## config.mk

```make
export PLATFORM = ihp-sg13g2
export DESIGN_NAME = slot_controller
export DESIGN_NICKNAME = d
export VERILOG_FILES = /design/src/rtl/slot_pkg.sv /design/src/rtl/slot_lfsr.sv /design/src/rtl/slot_controller.sv
export SDC_FILE = /design/constraint.sdc
export NUM_CORES = 1
export LEC_CHECK = 0
export BUFFER_PORTS_ARGS = -buffer_cell sg13g2_buf_2
export CAP_MARGIN = 30
export CORE_UTILIZATION = 52
export CTS_CLUSTER_DIAMETER = 100
export DETAILED_ROUTE_END_ITERATION = 6
export PLACE_DENSITY = 0.85
export SYNTH_ARGS = -nofsm -noshare
export SYNTH_HDL_FRONTEND = slang
export SYNTH_HIERARCHICAL = 1
export SYNTH_SLANG_ARGS = --single-unit
```

## constraint.sdc

```tcl
create_clock -name clk -period 1.2 [get_ports clk]
set_input_delay 0.12 -clock clk [delete_from_list [all_inputs] [get_ports clk]]
set_output_delay 0.12 -clock clk [all_outputs]
set_load 0.01 [all_outputs]
```

## src/rtl/slot_pkg.sv

```systemverilog
// Shared definitions for the slot machine controller: FSM state encoding,
// LFSR seed/taps and the winning reel values.
package slot_pkg;

  typedef logic [1:0] state_t;

  localparam state_t ST_IDLE   = 2'd0;
  localparam state_t ST_SPIN   = 2'd1;
  localparam state_t ST_EVAL   = 2'd2;
  localparam state_t ST_PAYOUT = 2'd3;

  localparam logic [7:0] LFSR_SEED = 8'hA5;
  // Taps 8,6,5,4 counted from 1, i.e. bits 7,5,4,3.
  localparam logic [7:0] LFSR_TAPS = 8'b1011_1000;

  localparam logic [2:0] WIN_VALUE      = 3'b111;
  localparam logic [2:0] ALT_WIN_VALUE  = 3'b101;
  localparam logic [3:0] ALT_WIN_PAYOUT = 4'd1;

  function automatic logic [7:0] lfsr_next(input logic [7:0] v);
    return {v[6:0], ^(v & LFSR_TAPS)};
  endfunction

endpackage

```

## src/rtl/slot_lfsr.sv

```systemverilog
// Free-running 8-bit Fibonacci LFSR used as the reel source; reseeds on reset.
module slot_lfsr
  import slot_pkg::*;
(
  input  logic       clk,
  input  logic       reset,
  output logic [7:0] value
);

  logic [7:0] value_reg;

  always_ff @(posedge clk) begin
    if (reset) begin
      value_reg <= LFSR_SEED;
    end else begin
      value_reg <= lfsr_next(value_reg);
    end
  end

  assign value = value_reg;

endmodule

```

## src/rtl/slot_controller.sv

```systemverilog
// Slot machine controller: credit counter, lever-triggered spin FSM and
// payout handshake. Optional macro SLOT_ALT_WIN_EN adds 3'b101 as a second win.
module slot_controller
  import slot_pkg::*;
#(
  parameter int SPIN_CYCLES = 16,
  parameter int MAX_CREDITS = 255,
  parameter int WIN_PAYOUT  = 7
) (
  input  logic       clk,
  input  logic       reset,
  input  logic       coin,
  input  logic       lever,
  input  logic       payout_ack,
  output logic [2:0] display,
  output logic [7:0] credits,
  output logic       busy,
  output logic       payout_req,
  output logic [3:0] payout_amt,
  output logic       no_credit
);

  localparam logic [7:0] SPIN_LOAD = 8'(SPIN_CYCLES - 1);
  localparam logic [7:0] MAX_C     = 8'(MAX_CREDITS);
  localparam logic [3:0] WIN_AMT   = 4'(WIN_PAYOUT);

  logic [7:0] lfsr_value;
  logic       lfsr_unused;

  state_t     state_reg, state_next;
  logic [7:0] spin_cnt_reg, spin_cnt_next;
  logic [2:0] result_reg, result_next;
  logic [2:0] display_reg, display_next;
  logic [7:0] credits_reg, credits_next;
  logic       busy_reg, busy_next;
  logic       payout_req_reg, payout_req_next;
  logic [3:0] payout_amt_reg, payout_amt_next;
  logic       no_credit_reg, no_credit_next;
  logic       lever_q;

  logic       lever_edge;
  logic       start_spin;
  logic       is_win;
  logic [3:0] win_amt;

  slot_lfsr u_lfsr (
    .clk   (clk),
    .reset (reset),
    .value (lfsr_value)
  );

  // Only the low three bits drive the reel.
  assign lfsr_unused = ^lfsr_value[7:3];

  assign lever_edge = lever & ~lever_q;
  assign start_spin = (state_reg == ST_IDLE) && lever_edge && (credits_reg != 8'd0);

  always_comb begin
    is_win  = 1'b0;
    win_amt = 4'd0;
    if (result_reg == WIN_VALUE) begin
      is_win  = 1'b1;
      win_amt = WIN_AMT;
    end
`ifdef SLOT_ALT_WIN_EN
    else if (result_reg == ALT_WIN_VALUE) begin
      is_win  = 1'b1;
      win_amt = ALT_WIN_PAYOUT;
    end
`endif
  end

  // A coin landing in the same cycle as a spin debit cancels out, even at saturation.
  always_comb begin
    credits_next = credits_reg;
    if (start_spin && !coin) begin
      credits_next = credits_reg - 8'd1;
    end else if (coin && !start_spin && (credits_reg < MAX_C)) begin
      credits_next = credits_reg + 8'd1;
    end
  end

  always_comb begin
    state_next      = state_reg;
    spin_cnt_next   = spin_cnt_reg;
    result_next     = result_reg;
    display_next    = display_reg;
    busy_next       = busy_reg;
    payout_req_next = payout_req_reg;
    payout_amt_next = payout_amt_reg;
    no_credit_next  = 1'b0;

    case (state_reg)
      ST_IDLE: begin
        display_next = 3'b000;
        if (lever_edge) begin
          if (credits_reg != 8'd0) begin
            state_next    = ST_SPIN;
            spin_cnt_next = SPIN_LOAD;
            busy_next     = 1'b1;
          end else begin
            no_credit_next = 1'b1;
          end
        end
      end

      ST_SPIN: begin
        display_next = lfsr_value[2:0];
        if (spin_cnt_reg == 8'd0) begin
          result_next = lfsr_value[2:0];
          state_next  = ST_EVAL;
        end else begin
          spin_cnt_next = spin_cnt_reg - 8'd1;
        end
      end

      ST_EVAL: begin
        if (is_win) begin
          state_next      = ST_PAYOUT;
          payout_req_next = 1'b1;
          payout_amt_next = win_amt;
          display_next    = WIN_VALUE;
        end else begin
          state_next   = ST_IDLE;
          busy_next    = 1'b0;
          display_next = 3'b000;
        end
      end

      ST_PAYOUT: begin
        display_next = WIN_VALUE;
        if (payout_ack) begin
          state_next      = ST_IDLE;
          payout_req_next = 1'b0;
          payout_amt_next = 4'd0;
          busy_next       = 1'b0;
          display_next    = 3'b000;
        end
      end

      default: begin
        state_next      = ST_IDLE;
        busy_next       = 1'b0;
        payout_req_next = 1'b0;
        payout_amt_next = 4'd0;
        display_next    = 3'b000;
      end
    endcase
  end

  always_ff @(posedge clk) begin
    if (reset) begin
      state_reg      <= ST_IDLE;
      spin_cnt_reg   <= 8'd0;
      result_reg     <= 3'd0;
      display_reg    <= 3'd0;
      credits_reg    <= 8'd0;
      busy_reg       <= 1'b0;
      payout_req_reg <= 1'b0;
      payout_amt_reg <= 4'd0;
      no_credit_reg  <= 1'b0;
      lever_q        <= 1'b0;
    end else begin
      state_reg      <= state_next;
      spin_cnt_reg   <= spin_cnt_next;
      result_reg     <= result_next;
      display_reg    <= display_next;
      credits_reg    <= credits_next;
      busy_reg       <= busy_next;
      payout_req_reg <= payout_req_next;
      payout_amt_reg <= payout_amt_next;
      no_credit_reg  <= no_credit_next;
      lever_q        <= lever;
    end
  end

  assign display    = display_reg;
  assign credits    = credits_reg;
  assign busy       = busy_reg;
  assign payout_req = payout_req_reg;
  assign payout_amt = payout_amt_reg;
  assign no_credit  = no_credit_reg;

endmodule
```

==> metrics.log, run 1 <==
INFO  metric outcome = completed
INFO  metric min_from = lever
INFO  metric timing.final.max_slew_violations = 0
INFO  metric grt.overflow.total = 0
INFO  metric synthTopCellsByCount = dfrbpq_1, a21oi_1, nor2_1
INFO  metric synth_sequential_area_ratio = 0.524
INFO  metric worstSetupStartpointType = register
INFO  metric clockPowerShare = 0.186
INFO  metric max-vdd-ir-drop = 8.97 mV
INFO  metric metal3_length = 2440 µm
INFO  metric design.die.area = 13600 µm²
INFO  metric rsz0062_at_grt = true
INFO  metric fin_tns_setup = 0 ns
INFO  metric insertedDiodeCount = 0
INFO  metric cell_internal_pwr = 2.52 mW
INFO  metric ff2ff_path_depth = 6
INFO  metric area_growth_syn_to_layout = 24.7%
INFO  metric fp.coreArea = 6440 µm²
INFO  metric clock_latency = 0.22 ns
INFO  metric routabilityCongestion = 0.482
INFO  metric antenna_found_initial = 0
INFO  metric min_period = 1.16 ns
INFO  metric netlist.area_leader.share = 0.524
INFO  metric final_nets = 305
INFO  metric grt_util_all_layers = 0.0620
INFO  metric cts_buffers = 9
INFO  metric vias_per_cell = 5.52
INFO  metric netlist.top_cell.by_area = dfrbpq_1
INFO  metric power_leakage = 154 nW
INFO  metric synth_cell_type_count = 35
INFO  metric metal2Wirelength = 3310 µm
INFO  metric gate_power_share = 0.223
INFO  metric final_cell_area = 4320 µm²
INFO  metric dr_wl_metal4 = 325 µm
INFO  metric grt_pass1_wl = 9440 µm
INFO  metric grt_max_degree = 9
INFO  metric synthesis.yosys.warnings = 4
INFO  metric setup-violations-final = 0
INFO  metric worst_setup_hold_path_clk_slew = 0.04 ns
INFO  metric final_antenna_net_count = 0
INFO  metric cellPowerDensity = 755 nW/µm²
INFO  metric initial_core_utilization = 0.538
INFO  metric sequentialPowerShare = 0.591
INFO  metric postCtsHoldBufs = 0
INFO  metric syn_area_per_cell = 17.1 µm²
INFO  metric p_sw_frac = 0.228
INFO  metric route.final.wire_length = 6080 µm
INFO  metric critPathKind = register to register
INFO  metric root_buffer = buf_4
INFO  metric wl_per_cell = 19.9 µm
INFO  metric tap-cell-count = 0
INFO  metric drt_iter0_markers = 104
INFO  metric final-seq-area = 1820 µm²
INFO  metric finalWorstSetupSlack = 0.0381 ns
INFO  metric finClkSkew = 0.00349 ns
INFO  metric layout-drive-gt1-share = 0.177
INFO  metric hold_path_class = input pin to register
INFO  metric dp_hpwl = 4550 µm
INFO  metric tritoncts = done
INFO  metric crit_chain = nor4_2, nand2_2, a221oi_1, buf_2, a22oi_1, mux2_1
INFO  metric multi_input_comb_area = 1480 µm²
INFO  metric worst-slew-pin-transition = 0.244 ns
INFO  metric port-buffer-count = 21
INFO  metric grt_pass1_vias = 1572
INFO  metric crit_path_start = credits[5]
INFO  metric netlist_instances = 203
INFO  metric clkSinkCount = 37
INFO  metric slowest_stage = nor4_2
INFO  metric drtPass1Iterations = 4
INFO  metric most_used_standard_cell_by_instance_count_after_synthesis = dfrbpq_1
INFO  metric die-width = 117 µm
INFO  metric placement.cell_area = 4030 µm²
INFO  metric drv.max_cap_violation_count = 0
INFO  metric finalHoldViolCount = 0
INFO  metric worst_hold_path.num_cells = 2
INFO  metric synth-seq-cells = 37
INFO  metric slew-limit-headroom = 0.903
INFO  metric cp.required = 1.30 ns
INFO  metric crit-reg2reg-launch = credits[5]
INFO  metric detailroute.via_count = 1683
INFO  metric arrival_time_of_data_at_the_critical_path_endpoint = 1.26 ns
INFO  metric post-place-ws = -0.00752 ns
INFO  metric buffer_levels_on_the_longest_clock_path = 2
INFO  metric switchingPower = 743 µW
INFO  metric ctsHtreeMaxLevel = 3
INFO  metric timing.fmax = 861 MHz
INFO  metric syn-cell-area = 3460 µm²
INFO  metric die_boundary_height = 117 µm
INFO  metric layout_worst_path_cycle_share = 0.968
INFO  metric route.detailed.drc = 0
INFO  metric fp-row-count = 21
INFO  metric boundaryPins = 23
INFO  metric critical_path_peak_fanout = 6
INFO  metric fanout_violations = 0
INFO  metric endpoint_kind_of_the_worst_setup_timing_path = register
INFO  metric nFillCells = 327
INFO  metric cp_slowest_stage_delay = 0.21 ns
INFO  metric synth_top_cells_by_area = dfrbpq_1, a21oi_1, mux2_1, nor2_1, nand2b_1
INFO  metric dominantRegCellSynth = dfrbpq_1
==> power by group through the flow <==
| stage | sequential [mW] | combinational [mW] | clock, mW |
|---|---|---|---|
| 5_1_grt | 1.93 | 0.797 | 0.679 |
| 3_3_place_gp | 1.94 | 0.640 | 0 |
| 4_1_cts | 1.93 | 0.669 | 0.624 |
| 3_5_place_dp | 1.95 | 0.663 | 0 |
| 6_report | 1.93 | 0.728 | 0.605 |
| 2_1_floorplan | 1.96 | 0.445 | 0 |
==> layout by cell type, fill, tap and decap left out, types with 10 or more instances in the layout <==
master / instances
tiehi: 37
buf_4: 10
nand2b_1: 14
inv_1: 14
a21oi_1: 22
nor2_1: 18
buf_2: 28
buf_1: 36
dfrbpq_1: 31
nor2b_1: 11
==> kinds of logic (layout without fill, tap and decap cells) <==
kind of cell,count (synthesis),after routing,share of synthesized area
simple gates,91,91,0.253
compound gates,39,39,0.114
flops,37,37,0.524
buf+inv,21,88,0.0440
mux,9,9,0.0472
other cells,3,38,0.00629
xor+xnor,3,3,0.0126
==> final cells by class <==
class	count	area share
sequential	37	0.422
tie	38	0.0639
multi-input combinational	142	0.343
clock inverter	3	0.00378
clock buffer	13	0.0370
inverter	11	0.0139
timing repair buffer	61	0.116
==> routing by layer <==
metal,up-vias,global-route usage,part of all wire
Metal1,888,-,-
Metal2,736,0.168,0.54
Metal3,57,0.0904,0.40
Metal4,2,0,0.053
Metal5,-,0,0.00082
==> critical path: cells and delay by family, from the launching register on <==
| family | cells | cell delay, ns |
|---|---|---|
| compound gates | 2 | 0.25 |
| mux | 1 | 0.15 |
| simple gates | 2 | 0.30 |
| buf+inv | 1 | 0.14 |
| flops | 1 | 0.20 |
==> what timing repair did <==
action | 4_1_cts | 5_1_grt
gates resized for setup | 1 | 7
pin swaps | 0 | 11
setup buffers | 0 | 12
setup endpoints to repair | 4 | 15
==> path summary, 6_finish.rpt <==
path	endpoint	slack, ns
worst min-delay path	lever_q	0.05
worst max-delay path	credits[2]	0.04
worst min register to register	u_lfsr/value[7]	0.29
worst max register to register	credits[2]	0.04
==> stage by stage <==
stage	utilization	std cells	hold WS [ns]	total power [mW]
floorplan	-	238	0.173	2.40
global placement	0.626	277	0.271	2.58
detailed placement	0.626	277	0.277	2.61
CTS	0.653	293	0.0434	3.22
global route	0.671	305	0.0359	3.41
finish	0.671	305	0.0545	3.26
Note: power is estimated with default switching activity, not from simulation.
==> inputs of run 2 (changes only) <==
Settings changed: SETUP_SLACK_MARGIN from default to 0.05.
==> run 2 against run 1 <==
Against the previous run: critical path depth unchanged; design area increased by 2.3%; clock power increased by 2%; core utilization increased by 1.5 points.
==> metrics.log, run 2 (synthesis results as in run 1) <==
INFO  metric outcome = completed
INFO  metric tap-cell-count = 0 (unchanged)
INFO  metric design.die.area = 13600 µm² (unchanged)
INFO  metric r2r-end = credits[5]
INFO  metric vias_per_cell = 5.22 (-5.3%)
INFO  metric grt.overflow.total = 0 (unchanged)
INFO  metric fp.coreArea = 6440 µm² (unchanged)
INFO  metric cp.required = 1.31 ns (about the same)
INFO  metric critPathKind = register to register
INFO  metric grt_pass1_vias = 1654 (+5.2%)
INFO  metric worst_hold_path.num_cells = 2 (unchanged)
INFO  metric worstSetupStartpointType = register
INFO  metric endpoint_kind_of_the_worst_setup_timing_path = register
INFO  metric nFillCells = 318 (-2.8%)
INFO  metric slowest_stage = dfrbpq_2
INFO  metric critical-path-top-delay-family = simple AND/OR/NAND/NOR gates
INFO  metric layout-drive-gt1-share = 0.231 (+0.0542)
INFO  metric grt_util_all_layers = 0.0641 (+0.00217)
INFO  metric metal3_length = 2540 µm (+4.2%)
INFO  metric setup-violations-final = 0 (unchanged)
INFO  metric dp_hpwl = 4470 µm (-1.8%)
INFO  metric layout_worst_path_cycle_share = 0.952 (-0.0165)
INFO  metric crit-reg2reg-launch = credits[2]
INFO  metric worst_setup_hold_path_clk_slew = 0.04 ns (about the same)
INFO  metric worst_hold_end = lever_q
INFO  metric final-seq-area = 1830 µm² (+0.20%)
INFO  metric cts_buffers = 9 (unchanged)
INFO  metric drv.max_cap_violation_count = 0 (unchanged)
INFO  metric cp_num_buf_inv = 1 (unchanged)
INFO  metric finalWorstSetupSlack = 0.0579 ns (+0.0198 ns)
INFO  metric multi_input_comb_area = 1520 µm² (+2.8%)
INFO  metric fp-row-count = 21 (unchanged)
INFO  metric fanout_violations = 0 (unchanged)
INFO  metric post-place-ws = -0.0145 ns (-0.00703 ns)
INFO  metric ctsHtreeMaxLevel = 3 (unchanged)
INFO  metric reg2reg_setup_slack = 0.06 ns (+0.02 ns)
INFO  metric cp_slowest_stage_delay = 0.19 ns (-0.02 ns)
INFO  metric slew-limit-headroom = 0.905 (+0.00226)
INFO  metric rsz0062_at_grt = true
INFO  metric drtPass1Iterations = 5 (+1)
INFO  metric worst-slew-pin-transition = 0.239 ns (-0.00567 ns)
INFO  metric root_buffer = buf_4
INFO  metric min_from = lever
INFO  metric initial_core_utilization = 0.538 (unchanged)
INFO  metric die-width = 117 µm (unchanged)
INFO  metric clkSinkCount = 37 (unchanged)
INFO  metric clock_latency = 0.22 ns (about the same)
INFO  metric placement.cell_area = 4040 µm² (+0.18%)
INFO  metric wl_per_cell = 20.0 µm (+0.25%)
INFO  metric ff2ff_path_depth = 6 (unchanged)
INFO  metric route.detailed.drc = 0 (unchanged)
INFO  metric cellPowerDensity = 763 nW/µm² (+1.1%)
INFO  metric area_growth_syn_to_layout = 27.6%
INFO  metric critical_path_peak_fanout = 4 (-2)
INFO  metric final_antenna_net_count = 0 (unchanged)
INFO  metric grt_max_degree = 9 (unchanged)
INFO  metric timing.final.max_slew_violations = 0 (unchanged)
INFO  metric finalHoldViolCount = 0 (unchanged)
INFO  metric detailroute.via_count = 1604 (-4.7%)
INFO  metric mostFrequentLayoutCell = tiehi
INFO  metric buffer_levels_on_the_longest_clock_path = 2 (unchanged)
INFO  metric max-vdd-ir-drop = 5.01 mV (-44%)
INFO  metric top_library_cells_by_usage_in_the_layout_fill_and_taps_aside = tiehi, buf_1, buf_2, dfrbpq_1, a21oi_1
INFO  metric final_nets = 307 (+0.66%)
INFO  metric hold_path_class = input pin to register
INFO  metric boundaryPins = 23 (unchanged)
INFO  metric die_boundary_height = 117 µm (unchanged)
INFO  metric routabilityCongestion = 0.488 (+1.3%)
INFO  metric dr_wl_metal4 = 109 µm (-66%)
INFO  metric finClkSkew = 0.00527 ns (+0.00177 ns)
INFO  metric drt_iter0_markers = 65 (-38%)
INFO  metric grt_pass1_wl = 9860 µm (+4.4%)
INFO  metric tritoncts = done
INFO  metric antenna_found_initial = 0 (unchanged)
INFO  metric final_cell_area = 4420 µm² (+2.3%)
INFO  metric arrival_time_of_data_at_the_critical_path_endpoint = 1.25 ns (about the same)
INFO  metric min_period = 1.14 ns (-0.0198 ns)
INFO  metric power_leakage = 150 nW (-2.0%)
INFO  metric port-buffer-count = 21 (unchanged)
INFO  metric route.final.wire_length = 6130 µm (+0.91%)
INFO  metric metal2Wirelength = 3480 µm (+5.3%)
INFO  metric insertedDiodeCount = 0 (unchanged)
INFO  metric timing.fmax = 876 MHz (+1.7%)
INFO  metric crit_chain = nor4_2, buf_2, and2_2, o21ai_1, a22oi_1, mux2_1
==> run 2: what timing repair did <==
action / CTS / global route
setup endpoints to repair: 13 / 18
resized for setup: 5 / 22
pin swaps: 8 / 14
setup buffers: 7 / 6
hold buffers: 0 / 0
endpoints found under the hold margin: 0 / 0
==> run 2: metrics by stage <==
stage                     TNS [ns]  power (mW)  cells   util  hold slack [ns]
final                            0        3.37    307  0.686           0.0558
after global routing       -0.0148        3.53    307  0.686           0.0401
after CTS                        0        3.26    301  0.665           0.0465
after detailed placement   -0.0400        2.61    278  0.627            0.280
after global placement           0        2.58    278  0.627            0.269
after floorplan             -0.123        2.40    238      -            0.173
==> run 2: worst max-delay path by stage <==
stage,to,start,cells after the start
after floorplan,credits[2],credits[1],5
after global placement,credits[3],credits[2],6
after detailed placement,credits[5],credits[7],5
after CTS,credits[5],credits[2],6
after global routing,credits[5],credits[2],6
final,credits[5],credits[2],6
==> run 2: routing by layer <==
layer | GRT usage | vias up | part of all wire
Metal2 | 0.179 | 686 | 0.57
Metal4 | 0 | 0 | 0.018
Metal5 | 0 | - | 0
Metal1 | - | 891 | -
Metal3 | 0.0902 | 27 | 0.41
==> run 2: layout make-up <==
cell class | count | share of cell area
sequential | 37 | 0.414
multi-input combinational | 142 | 0.345
timing repair buffer | 63 | 0.126
tie | 38 | 0.0624
clock buffer | 13 | 0.0361
inverter | 11 | 0.0136
clock inverter | 3 | 0.00370
==> run 2: where the power goes <==
group | switching, mW | internal [mW]
combinational | 0.430 | 0.405
clock | 0.296 | 0.320
sequential | 0.0584 | 1.86
==> inputs of run 3 (changes only) <==
Clock period 1.2 ns to 1 ns, I/O delays scaled along.
==> run 3 against run 2 <==
Against the previous run: the flow now finishes with violations (negative setup slack); worst setup slack worse by 0.25 ns; clock-buffer cell count stayed put; core utilization is 4.1 points higher; worst hold slack better by 0.043 ns; fmax is 4.3% lower; critical path type unchanged; highest routed layer unchanged.
==> metrics.log, run 3 (synthesis results as in run 1) <==
INFO  metric outcome = finished with violations
INFO  metric failed_checks = negative setup slack
INFO  metric hold_path_class = input pin to register
INFO  metric critPathKind = register to register
INFO  metric clockPowerShare = 0.177 (-0.006)
INFO  metric max-vdd-ir-drop = 10.8 mV (+120%)
INFO  metric finalHoldViolCount = 0 (unchanged)
INFO  metric route.detailed.drc = 0 (unchanged)
INFO  metric clkSinkCount = 37 (unchanged)
INFO  metric dp_hpwl = 4650 µm (+4.1%)
INFO  metric min_period = 1.19 ns (+0.0510 ns)
INFO  metric crit-reg2reg-launch = credits[4]
INFO  metric timing.fmax = 838 MHz (-4.3%)
INFO  metric fp.coreArea = 6440 µm² (unchanged)
INFO  metric power_total = 4.16 mW (+23%)
INFO  metric grt_pass1_vias = 1787 (+8.0%)
INFO  metric r2r-end = credits[5]
INFO  metric mostFrequentLayoutCell = buf_1
INFO  metric wl_per_cell = 19.9 µm (-0.38%)
INFO  metric route.final.wire_length = 6650 µm (+8.4%)
INFO  metric post-place-ws = -0.161 ns (-0.147 ns)
INFO  metric critical_path_peak_fanout = 4 (unchanged)
INFO  metric finalNonFillerCells = 334 (+8.8%)
INFO  metric final_nets = 334 (+8.8%)
INFO  metric finalHoldWorstSlack = 0.0990 ns (+0.0432 ns)
INFO  metric worstSetupStartpointType = register
INFO  metric cts_buffers = 9 (unchanged)
INFO  metric arrival_time_of_data_at_the_critical_path_endpoint = 1.30 ns (+0.05 ns)
INFO  metric cell_internal_pwr = 3.18 mW (+23%)
INFO  metric placedCellCount = 307 (+10%)
INFO  metric final_antenna_net_count = 0 (unchanged)
INFO  metric die-width = 117 µm (unchanged)
INFO  metric ctsHtreeMaxLevel = 3 (unchanged)
INFO  metric grt_max_degree = 9 (unchanged)
INFO  metric fin_tns_setup = -2.31 ns (-2.31 ns)
INFO  metric worst_hold_end = lever_q
INFO  metric top_library_cells_by_usage_in_the_layout_fill_and_taps_aside = buf_1, tiehi, buf_2, dfrbpq_1, nor2_1
INFO  metric fp-row-count = 21 (unchanged)
INFO  metric power_leakage = 139 nW (-7.7%)
INFO  metric final_cell_area = 4680 µm² (+6.0%)
INFO  metric root_buffer = buf_4
INFO  metric ff2ff_path_depth = 6 (unchanged)
INFO  metric detailroute.via_count = 1831 (+14%)
INFO  metric vias_per_cell = 5.48 (+4.9%)
INFO  metric rsz0062_at_grt = true
INFO  metric timing.final.max_slew_violations = 0 (unchanged)
INFO  metric drt_iter0_markers = 106 (+63%)
INFO  metric layout-drive-gt1-share = 0.243 (+0.0112)
INFO  metric grt_pass1_wl = 10600 µm (+7.9%)
INFO  metric boundaryPins = 23 (unchanged)
INFO  metric min_from = lever
INFO  metric die_boundary_height = 117 µm (unchanged)
INFO  metric fanout_violations = 0 (unchanged)
INFO  metric cp.required = 1.11 ns (-0.20 ns)
INFO  metric fin_util = 0.727 (+0.0409)
INFO  metric drv.max_cap_violation_count = 0 (unchanged)
INFO  metric layout_worst_path_cycle_share = 1.19 (+0.241)
INFO  metric grt.overflow.total = 0 (unchanged)
INFO  metric port-buffer-count = 21 (unchanged)
INFO  metric endpoint_kind_of_the_worst_setup_timing_path = register
INFO  metric antenna_found_initial = 0 (unchanged)
INFO  metric tritoncts = done
INFO  metric grt_util_all_layers = 0.0691 (+0.00501)
INFO  metric sequentialPowerShare = 0.553 (-0.017)
INFO  metric clock_latency = 0.22 ns (about the same)
INFO  metric tap-cell-count = 0 (unchanged)
INFO  metric switchingPower = 978 µW (+25%)
INFO  metric p_sw_frac = 0.235 (+0.00239)
INFO  metric cellPowerDensity = 889 nW/µm² (+16%)
INFO  metric worst-slew-pin-transition = 0.211 ns (-0.0274 ns)
INFO  metric placement.cell_area = 4260 µm² (+5.6%)
INFO  metric design.die.area = 13600 µm² (unchanged)
INFO  metric routabilityCongestion = 0.490 (+0.57%)
INFO  metric area_growth_syn_to_layout = 35.2%
INFO  metric reg2reg_setup_slack = -0.19 ns (-0.25 ns)
INFO  metric worst_setup_hold_path_clk_slew = 0.04 ns (about the same)
INFO  metric setup-violations-final = 20 (+20)
INFO  metric initial_core_utilization = 0.538 (unchanged)
INFO  metric crit_path_start = credits[4]
INFO  metric worst_hold_path.num_cells = 3 (+1)
INFO  metric finalWorstSetupSlack = -0.193 ns (-0.251 ns)
INFO  metric slew-limit-headroom = 0.916 (+0.0109)
INFO  metric buffer_levels_on_the_longest_clock_path = 2 (unchanged)
INFO  metric finClkSkew = 0.00526 ns (-0.00000340 ns)
INFO  metric drtPass1Iterations = 4 (-1)
INFO  metric insertedDiodeCount = 0 (unchanged)
INFO  metric gate_power_share = 0.270 (+0.022)
-- run 3: cell count changes in the layout (fill, tap and decap cells not counted), sizes merged --
cell,change
buf,+27
-- run 3: timing repair --
| action | in CTS | in global routing |
|---|---|---|
| setup endpoints to repair | 23 | 25 |
| hold endpoints to repair | 0 | 0 |
| resized for setup | 17 | 19 |
| setup buffers | 8 | 3 |
| pin swaps | 10 | 5 |
| hold buffers | 0 | 0 |
-- run 3: final cells by class --
class                   instances  area, µm²
clock buffers                  13        160
clock inverters                 3       16.3
fillers                       291       1760
inverters                      11       65.3
multi-input cells             142       1540
flip-flops and latches         37       1830
tie cells                      38        276
repair buffers                 90        793
-- run 3: critical path, cell delays in order (launching register included) --
cell and delay [ns]:
dfrbpq_2 0.19, nor4_2 0.21, buf_1 0.13, and2_2 0.13, o21ai_1 0.10, a22oi_1 0.13
mux2_1 0.19
-- run 3: per-layer routing --
metal | vias to the layer above | track usage | routed length, µm
Metal1 | 944 | - | -
Metal2 | 827 | 0.202 | 3810
Metal3 | 60 | 0.0904 | 2540
Metal4 | 0 | 0 | 296
Metal5 | - | 0 | 0
-- run 3: how the worst max path moves through the flow --
stage / endpoint / slack (ns)
4_1_cts: credits[4] / -0.13
5_1_grt: credits[5] / -0.24
3_5_place_dp: credits[5] / -0.16
2_1_floorplan: credits[2] / -0.23
3_3_place_gp: credits[6] / -0.10
6_report: credits[5] / -0.19
-- run 3: power by group through the flow --
stage          combinational (mW)  sequential (mW)  clock [mW]
4_1_cts                      1.00             2.30       0.750
5_1_grt                      1.23             2.31       0.812
3_5_place_dp                0.916             2.32           0
6_report                     1.12             2.30       0.736
2_1_floorplan               0.536             2.35           0
3_3_place_gp                0.883             2.31           0
